[config.mk]
export PLATFORM = asap7
export DESIGN_NAME = mdu_iter
export DESIGN_NICKNAME = d
export VERILOG_FILES = /design/src/rtl/mdu_iter.sv
export SDC_FILE = /design/constraint.sdc
export NUM_CORES = 1
export LEC_CHECK = 0
export ABC_AREA = 1
export BUFFER_PORTS_ARGS = -buffer_cell BUFx3_ASAP7_75t_R
export CORE_MARGIN = 1
export CORE_UTILIZATION = 50
export CORNER = WC
export CTS_CLUSTER_SIZE = 8
export DETAILED_ROUTE_END_ITERATION = 12
export GPL_TIMING_DRIVEN = 0
export PLACE_DENSITY = 0.73
export SLEW_MARGIN = 20
export SYNTH_ARGS = -nofsm -noshare
export SYNTH_HDL_FRONTEND = slang
export SYNTH_SLANG_ARGS = --single-unit
[constraint.sdc]
# times in ps, capacitances in fF
create_clock -name clk -period 1310 [get_ports clk]
set_clock_uncertainty 15 [all_clocks]
set_input_delay 65.5 -clock clk [delete_from_list [all_inputs] [get_ports clk]]
set_output_delay 65.5 -clock clk [all_outputs]
set_load 1 [all_outputs]
[src/rtl/mdu_iter.sv]
// mdu_iter: iterative multiply/divide unit with architectural HI/LO registers.
//   mult: shift-add, one multiplier bit per cycle.
//   div: restoring division, one quotient bit per cycle.
//   mthi/mtlo: write HI/LO directly from operand a, single cycle, never busy.
// Optional feature: define MDU_SIGNED_EN to honour sgn (signed mult/div via magnitudes
// plus a sign fix in FIN). Without it sgn is ignored and no sign logic exists.
// Ports:
//   clk, reset     rising-edge clock, asynchronous active-high reset
//   start, op, sgn request strobe, 00 mult / 01 div / 10 mthi / 11 mtlo, signed select
//   a, b           operands (rs, rt)
//   busy           high in MUL, DIV and FIN
//   done, divzero  one-cycle pulses after hi/lo are updated by mult/div
//   hi, lo         HI/LO registers
module mdu_iter #(
    parameter int unsigned WIDTH   = 32,
    parameter int unsigned CNTBITS = 6
) (
    input  logic             clk,
    input  logic             reset,
    input  logic             start,
    input  logic [1:0]       op,
    input  logic             sgn,
    input  logic [WIDTH-1:0] a,
    input  logic [WIDTH-1:0] b,
    output logic             busy,
    output logic             done,
    output logic             divzero,
    output logic [WIDTH-1:0] hi,
    output logic [WIDTH-1:0] lo
);
    typedef enum logic [1:0] {StIdle, StMul, StDiv, StFin} state_e;

    localparam logic [CNTBITS-1:0] LastCnt = CNTBITS'(WIDTH - 1);

    state_e             state_q, state_d;
    logic [CNTBITS-1:0] count_q, count_d;
    // acc: upper product half / partial remainder; low: multiplier / dividend -> quotient
    logic [WIDTH-1:0]   acc_q, acc_d, low_q, low_d, opb_q, opb_d;
    logic [WIDTH-1:0]   hi_q, hi_d, lo_q, lo_d;
    logic               busy_q, busy_d, done_q, done_d, dz_q, dz_d;
    logic               isdiv_q, isdiv_d, bzero_q, bzero_d;

    logic [WIDTH:0]     add_sum;
    logic [WIDTH:0]     sub_res;
    logic [WIDTH-1:0]   a_mag, b_mag, quo, rem;
    logic [2*WIDTH-1:0] prod;

`ifdef MDU_SIGNED_EN
    logic sa_q, sa_d, sb_q, sb_d;
`else
    logic unused_sgn;
    assign unused_sgn = sgn;
`endif

    always_comb begin
        add_sum = {1'b0, acc_q} + (low_q[0] ? {1'b0, opb_q} : {(WIDTH + 1){1'b0}});
        // Partial remainder is below the divisor, so WIDTH+1 bits hold the shifted value;
        // bit WIDTH of the difference is the borrow.
        sub_res = {acc_q, low_q[WIDTH-1]} - {1'b0, opb_q};
        a_mag   = a;
        b_mag   = b;
        prod    = {acc_q, low_q};
        quo     = low_q;
        rem     = acc_q;
`ifdef MDU_SIGNED_EN
        if (sgn && a[WIDTH-1]) a_mag = -a;
        if (sgn && b[WIDTH-1]) b_mag = -b;
        if (sa_q ^ sb_q) begin
            prod = -{acc_q, low_q};
            quo  = -low_q;
        end
        if (sa_q) rem = -acc_q;
`endif
    end

    always_comb begin
        state_d = state_q;
        count_d = count_q;
        acc_d   = acc_q;
        low_d   = low_q;
        opb_d   = opb_q;
        hi_d    = hi_q;
        lo_d    = lo_q;
        busy_d  = busy_q;
        done_d  = 1'b0;
        dz_d    = 1'b0;
        isdiv_d = isdiv_q;
        bzero_d = bzero_q;
`ifdef MDU_SIGNED_EN
        sa_d    = sa_q;
        sb_d    = sb_q;
`endif
        case (state_q)
            StIdle: begin
                if (start) begin
                    unique case (op)
                        2'b00, 2'b01: begin
                            acc_d   = '0;
                            low_d   = a_mag;
                            opb_d   = b_mag;
                            count_d = '0;
                            busy_d  = 1'b1;
                            isdiv_d = op[0];
                            bzero_d = (b == '0);
                            state_d = op[0] ? StDiv : StMul;
`ifdef MDU_SIGNED_EN
                            sa_d    = sgn & a[WIDTH-1];
                            sb_d    = sgn & b[WIDTH-1];
`endif
                        end
                        2'b10: hi_d = a;
                        2'b11: lo_d = a;
                    endcase
                end
            end
            StMul: begin
                {acc_d, low_d} = {add_sum, low_q[WIDTH-1:1]};
                count_d = count_q + 1'b1;
                if (count_q == LastCnt) state_d = StFin;
            end
            StDiv: begin
                acc_d   = sub_res[WIDTH] ? {acc_q[WIDTH-2:0], low_q[WIDTH-1]} : sub_res[WIDTH-1:0];
                low_d   = {low_q[WIDTH-2:0], ~sub_res[WIDTH]};
                count_d = count_q + 1'b1;
                if (count_q == LastCnt) state_d = StFin;
            end
            StFin: begin
                if (isdiv_q) begin
                    hi_d = rem;
                    lo_d = quo;
                    dz_d = bzero_q;
                end else begin
                    hi_d = prod[2*WIDTH-1:WIDTH];
                    lo_d = prod[WIDTH-1:0];
                end
                done_d  = 1'b1;
                busy_d  = 1'b0;
                state_d = StIdle;
            end
            default: state_d = StIdle;
        endcase
    end

    always_ff @(posedge clk or posedge reset) begin
        if (reset) begin
            state_q <= StIdle;
            count_q <= '0;
            acc_q   <= '0;
            low_q   <= '0;
            opb_q   <= '0;
            hi_q    <= '0;
            lo_q    <= '0;
            busy_q  <= 1'b0;
            done_q  <= 1'b0;
            dz_q    <= 1'b0;
            isdiv_q <= 1'b0;
            bzero_q <= 1'b0;
`ifdef MDU_SIGNED_EN
            sa_q    <= 1'b0;
            sb_q    <= 1'b0;
`endif
        end else begin
            state_q <= state_d;
            count_q <= count_d;
            acc_q   <= acc_d;
            low_q   <= low_d;
            opb_q   <= opb_d;
            hi_q    <= hi_d;
            lo_q    <= lo_d;
            busy_q  <= busy_d;
            done_q  <= done_d;
            dz_q    <= dz_d;
            isdiv_q <= isdiv_d;
            bzero_q <= bzero_d;
`ifdef MDU_SIGNED_EN
            sa_q    <= sa_d;
            sb_q    <= sb_d;
`endif
        end
    end

    assign busy    = busy_q;
    assign done    = done_q;
    assign divzero = dz_q;
    assign hi      = hi_q;
    assign lo      = lo_q;
endmodule

==> impl_metrics.py, run 1 <==
metrics = {
    "timing": {
        "setup_tns_ps": 0,
        "worst_slew_pin_slew_ps": 183,
        "fin_crit_ps": 819,
        "maxSlewViolCount": 0,
        "fin_crit_sh_pct": 62.5,
        "maxSlewHeadroom_pct": 42.8,
        "finalSetupViolations": 0,
        "hold_viol_final": 0,
        "grt_setup_unrepaired": "no",
        "max_freq_mhz": 1220,
    },
    "critical_path": {
        "end_kind": "register",
        "r2r-end": "acc_q[19]",
        "worst_ep_required_time_ps": 1382,
        "slowest_delay_ps": 161,
        "critPathBufInv": 5,
        "crit_path_start_kind": "register",
        "crit_fanout": 10,
        "cp_common_cell": "AOI21x1",
        "rr_worst_depth": 16,
        "path_cells": "BUFx12f, BUFx6f, NOR2x1, NAND2x1, INVx1, FAx1, INVx1, NAND3x1, AOI21x1, NAND3x1, AOI21x1, AOI21x1, INVx1, NAND2x1, AOI21x1, AOI21x1",
        "cp_data_arrival_time_ps": 891,
        "criticalPathCategory": "reg2reg",
        "critPathTopFamily": "buffers and inverters",
        "worstReg2RegStart": "low_q[0]",
        "r2r_slack_ps": 491,
        "critical-path-slowest-cell": "DFFASRHQNx1",
    },
    "cts": {
        "cts_tree": "done",
        "cts-resized-gates": 0,
        "h-tree-depth": 4,
        "clk_pin_slew_ps": 23,
        "root_buffer": "BUFx8",
        "cts_buffers": 17,
        "post-cts-setup-buffers": 0,
        "cts_buffer_depth": 2,
        "cts_hold_buffers": 97,
        "clk_latency_ps": 127,
        "cts_num_sinks": 173,
    },
    "grt": {
        "grt_usage_pct": 14.2,
        "grt_pass1_wl_mm": 10.2,
        "grt_max_degree": 34,
        "grt_overflow_total": 0,
        "grt_pass1_vias": 18111,
    },
    "logic_synthesis": {
        "ys_top_cells_by_area": "DFFASRHQNx1, NOR2x1, AOI21x1, NAND2x1, AO21x1",
        "synth_commonest_cells": "INVx1, NOR2x1, NAND2x1",
        "avgSynthCellArea_sq_um": 0.117,
        "syn_area_sq_um": 250,
        "syn_inst": 2130,
        "yosysUniqueCellTypes": 42,
        "synth_top_area_share_pct": 26.3,
        "async_reset_ff_share_pct": 100,
        "ys.flop_type": "DFFASRHQNx1",
        "yosys_warnings": 1,
        "yosysSeqAreaShare_pct": 26.3,
        "ys_seq_elements": 173,
        "synth_top_area_cell": "DFFASRHQNx1",
    },
    "cells_and_area": {
        "drive_gt1_share_pct": 27.6,
        "final_util_pct": 59.1,
        "nets": 2634,
        "synthToLayoutAreaGrowth_pct": 16.8,
        "diodes": 0,
    },
    "hold_path": {
        "worstHoldStart": "b[11]",
        "worstHoldPathCells": 4,
        "holdPathEnd": "opb_q[11]",
        "hold_class": "in2reg",
    },
    "power_and_ir_drop": {
        "p_leak_nw": 2870,
        "ir_worst_vdd_v": 0.00203,
        "powerDensity_nw_per_um2": 5670,
    },
    "placed_design": {
        "place_hpwl_mm": 5.70,
        "place_congestion": 0.675,
        "port-buffer-count": 135,
    },
    "floorplanning": {
        "row_count": 82,
        "dieHeight_um": 24.3,
        "core_area_sq_um": 494,
        "start_util_pct": 50.6,
        "die-width_um": 24.3,
        "dieArea_sq_um": 593,
        "io_pins": 137,
    },
    "routing": {
        "drt_iter0_drc": 352,
        "drtAntennaViolNets": 0,
        "post_drt_wl_per_cell_um": 2.52,
        "via_per_inst": 7.34,
        "drt_wl_total_mm": 6.89,
        "drtPass1Iterations": 5,
        "drc": 0,
        "vias": 20099,
    },
    "run": {
        "drv_cap": 0,
    },
    "run_status": {
        "outcome": "complete, no violations",
    },
}
## power breakdown
group	internal (W)	switching [W]
clock	0.0000780	0.0000615
sequential	0.000215	0.0000554
combinational	0.000505	0.000735
## cells by family (layout without fill, tap and decap cells)
group / Yosys count / after routing / synth area share [%]
other: 1 / 173 / 0.0175
AOI/OAI and AO/OA: 677 / 677 / 29.2
adders and majority gates: 6 / 6 / 0.374
DFF: 173 / 173 / 26.3
xor gates and xnor gates: 101 / 101 / 6.55
buffers and inverters: 441 / 714 / 9.78
and+or+nand+nor: 731 / 731 / 27.9
## metal layers
layer / vias up / routed length [um] / track usage [%] / part of all wire, %
M7: - / 5 / 0.104 / 0.073
M6: 2 / 6 / 0 / 0.087
M5: 6 / 191 / 3.07 / 2.8
M4: 163 / 837 / 3.79 / 12
M3: 1355 / 3450 / 29.5 / 50
M2: 11126 / 2400 / 32.7 / 35
M1: 7447 / - / - / -
## worst max path at each step
stage | startpoint | endpoint | slack [ps] | cells past startpoint
after floorplan | reset | acc_q[0] | 398 | 1
after global placement | reset | acc_q[5] | 116 | 2
after detailed placement | low_q[0] | acc_q[19] | 510 | 16
after CTS | low_q[0] | acc_q[19] | 500 | 16
after global routing | low_q[0] | acc_q[19] | 470 | 16
final | low_q[0] | acc_q[19] | 491 | 16
## worst min-delay path: stages
cell    delay, ps
BUFx2          23
BUFx3          25
BUFx2          26
AO21x1         29
## layout make-up
| type | instances | area [sq um] |
|---|---|---|
| well taps | 164 | 4.78 |
| flip-flops and latches | 173 | 65.6 |
| clock inverters | 14 | 3.25 |
| multi-input cells | 1515 | 160 |
| fillers | 2667 | 202 |
| plain buffers | 106 | 9.36 |
| repair buffers | 241 | 20.8 |
| inverters | 335 | 15.1 |
| clock buffers | 18 | 5.51 |
| tie cells | 173 | 7.57 |
## registers in the layout, summed over array words and instances (netlist names)
signal,cells
acc_q,32
busy,1
bzero_q,1
count_q,6
divzero,1
done,1
hi,32
isdiv_q,1
lo,32
low_q,32
opb_q,32
state_q,2
## layout by cell type, fill, tap and decap left out, drive strengths merged, types with 19 or more instances in the layout
| cell type | Yosys | routed |
|---|---|---|
| TIEHI | 1 | 173 |
| AOI21 | 200 | 200 |
| OR3 | 19 | 19 |
| AO22 | 33 | 33 |
| OAI21 | 136 | 136 |
| OA21 | 75 | 75 |
| AO21 | 210 | 210 |
| DFFASRHQN | 173 | 173 |
| INV | 335 | 341 |
| NAND2 | 269 | 269 |
| AND2 | 47 | 47 |
| AND3 | 24 | 24 |
| XNOR2 | 25 | 25 |
| BUF | 106 | 365 |
| XOR2 | 76 | 76 |
| NOR2 | 340 | 340 |
## through the flow
step | std cells | power [W] | setup WS (ps) | hold WS (ps) | instance area, sq um
5_1_grt | 2739 | 0.00171 | 470 | 0.00247 | 292
3_5_place_dp | 2606 | 0.00150 | 510 | 77.2 | 275
4_1_cts | 2735 | 0.00164 | 500 | 0.533 | 291
3_3_place_gp | 2601 | 0.00148 | 116 | 74.8 | 274
6_report | 2739 | 0.00165 | 491 | 4.56 | 292
2_1_floorplan | 2302 | 0.00130 | 398 | 61.1 | 257
(Power assumes the default switching activity.)
==> run 2: changes to the inputs <==
Clock period 1310 ps to 815 ps, I/O delays scaled along.
==> run 2 against run 1 <==
Against the previous run: setup slack lost 420 ps; utilization is 0.99 points higher; count of clock-buffer cells in the layout did not move; critical endpoint unchanged; first-iteration DRC count down 1.7%; via count up 1.5%; sequential share of layout area shrank 0.37 points; critical path depth grew 1; wire length up 0.57%; final cell count rose by 2.6%; critical path type unchanged.
==> impl_metrics.py, run 2 (synthesis gave the netlist of run 1 again) <==
metrics = {
    "critical_path": {
        "worst_ep_required_time_ps": 892,
        "worstReg2RegStart": "low_q[0]",
        "end_kind": "register",
        "cp_common_cell": "AOI21x1",
        "critical-path-slowest-cell": "DFFASRHQNx1",
        "r2r_slack_ps": 75,
        "crit_fanout": 10,
        "criticalPathCategory": "reg2reg",
        "crit_path_start_kind": "register",
        "crit_start": "low_q[0]",
        "path_cells": "BUFx6f, BUFx12f, BUFx6f, NOR2x1, NAND2x1, INVx1, FAx1, INVx1, NAND3x1, AOI21x1, NAND3x1, AOI21x1, AOI21x1, INVx1, NAND2x1, AOI21x1, AOI21x1",
        "slowest_delay_ps": 87,
        "cp_data_arrival_time_ps": 816,
    },
    "timing": {
        "finalSetupViolations": 0,
        "worst_slew_pin_slew_ps": 209,
        "maxSlewViolCount": 0,
        "max_freq_mhz": 1350,
        "fin_crit_sh_pct": 90.8,
        "hold_viol_final": 0,
        "maxSlewHeadroom_pct": 34.7,
        "whs_ps": 3.22,
        "fin_crit_ps": 740,
        "setup_tns_ps": 0,
        "grt_setup_unrepaired": "no",
        "layout_setup_ws_ps": 75.2,
    },
    "floorplanning": {
        "start_util_pct": 50.6,
        "dieArea_sq_um": 593,
        "die-width_um": 24.3,
        "core_area_sq_um": 494,
        "io_pins": 137,
        "dieHeight_um": 24.3,
        "row_count": 82,
    },
    "cts": {
        "cts_tree": "done",
        "cts_buffers": 17,
        "h-tree-depth": 4,
        "cts_buffer_depth": 2,
        "clk_pin_slew_ps": 22,
        "root_buffer": "BUFx8",
        "clk_latency_ps": 129,
        "cts-resized-gates": 0,
        "cts_num_sinks": 173,
    },
    "routing": {
        "vias": 20393,
        "drt_wl_total_mm": 6.93,
        "wl_m2_mm": 2.38,
        "via_per_inst": 7.25,
        "wl_m4_um": 911,
        "post_drt_wl_per_cell_um": 2.47,
        "dr_wl_m3_mm": 3.45,
        "drtAntennaViolNets": 0,
        "drt_iter0_drc": 346,
        "drc": 0,
        "drtPass1Iterations": 4,
    },
    "grt": {
        "grt_pass1_vias": 18426,
        "grt_overflow_total": 0,
        "grt_usage_pct": 14.3,
        "grt_max_degree": 45,
        "grt_pass1_wl_mm": 10.4,
    },
    "cells_and_area": {
        "final_cell_mix": "NOR2x1, INVx1, BUFx2",
        "final_common_cell": "NOR2x1",
        "drive_gt1_share_pct": 29.5,
        "nFillCells": 2681,
        "nets": 2706,
        "diodes": 0,
        "synthToLayoutAreaGrowth_pct": 18.7,
    },
    "hold_path": {
        "hold_class": "in2reg",
        "worstHoldStart": "b[18]",
    },
    "power_and_ir_drop": {
        "p_leak_nw": 2940,
        "p_total_w": 0.00268,
        "ir_worst_vdd_v": 0.00343,
        "powerDensity_nw_per_um2": 9030,
    },
    "placed_design": {
        "port-buffer-count": 135,
        "place_ws_ps": 24.5,
        "place_hpwl_mm": 5.68,
        "place_congestion": 0.678,
    },
    "run": {
        "drv_cap": 0,
    },
    "run_status": {
        "outcome": "complete, no violations",
    },
}
[run 2: final timing paths]
check                             to  cells past startpoint
setup / recovery           acc_q[19]                     17
setup reg to reg           acc_q[19]                     17
min in group asynchronous     hi[22]                      6
hold reg to reg              bzero_q                      1
hold / removal             opb_q[18]                      5
max in group asynchronous   opb_q[5]                      7
[run 2: area by class of cell]
cell class                      count  area [sq um]  share of cell area, %
Buffer                            106          9.36                   3.16
Clock buffer                       18          5.51                   1.86
Clock inverter                     14          3.05                   1.03
Inverter                          335          15.1                   5.10
Multi-Input combinational cell   1515           160                   53.8
Sequential cell                   173          65.6                   22.1
Tap cell                          164          4.78                   1.61
Tie cell                          173          7.57                   2.55
Timing Repair Buffer              313          25.9                   8.72
[run 2: worst max-delay path, delay by kind of cell, from the launching register on]
| family | cells | cell delay, ps |
|---|---|---|
| compound gates | 5 | 160 |
| fa+ha+maj | 1 | 60 |
| buf+inv | 6 | 212 |
| flops | 1 | 87 |
| simple gates | 5 | 167 |
[run 2: metal layers]
| layer | GRT usage [%] | vias up | share of wire, % |
|---|---|---|---|
| M7 | 0 | - | 0.029 |
| M6 | 0 | 2 | 0.014 |
| M5 | 3.08 | 8 | 2.8 |
| M4 | 4.20 | 174 | 13 |
| M3 | 29.6 | 1455 | 50 |
| M2 | 32.5 | 11160 | 34 |
| M1 | - | 7594 | - |
[run 2: per-stage QoR]
step / cells / instance area (sq um) / util (%)
after CTS: 2804 / 296 / 59.9
after detailed placement: 2605 / 275 / 55.7
after global placement: 2601 / 274 / 55.5
final: 2811 / 296 / 60.0
after floorplan: 2302 / 257 / -
after global routing: 2811 / 296 / 60.0
[run 2: repair_timing]
| action | in CTS | in global routing |
|---|---|---|
| endpoints found under the hold margin | 239 | 3 |
| setup buffers | 0 | 4 |
| endpoints found under the setup margin | 0 | 1 |
| hold buffers | 167 | 3 |
[run 2: where the power goes]
part	internal, W	switching [W]	total, W
combinational	0.000832	0.00119	0.00202
sequential	0.000345	0.0000866	0.000432
clock	0.000125	0.0000992	0.000224
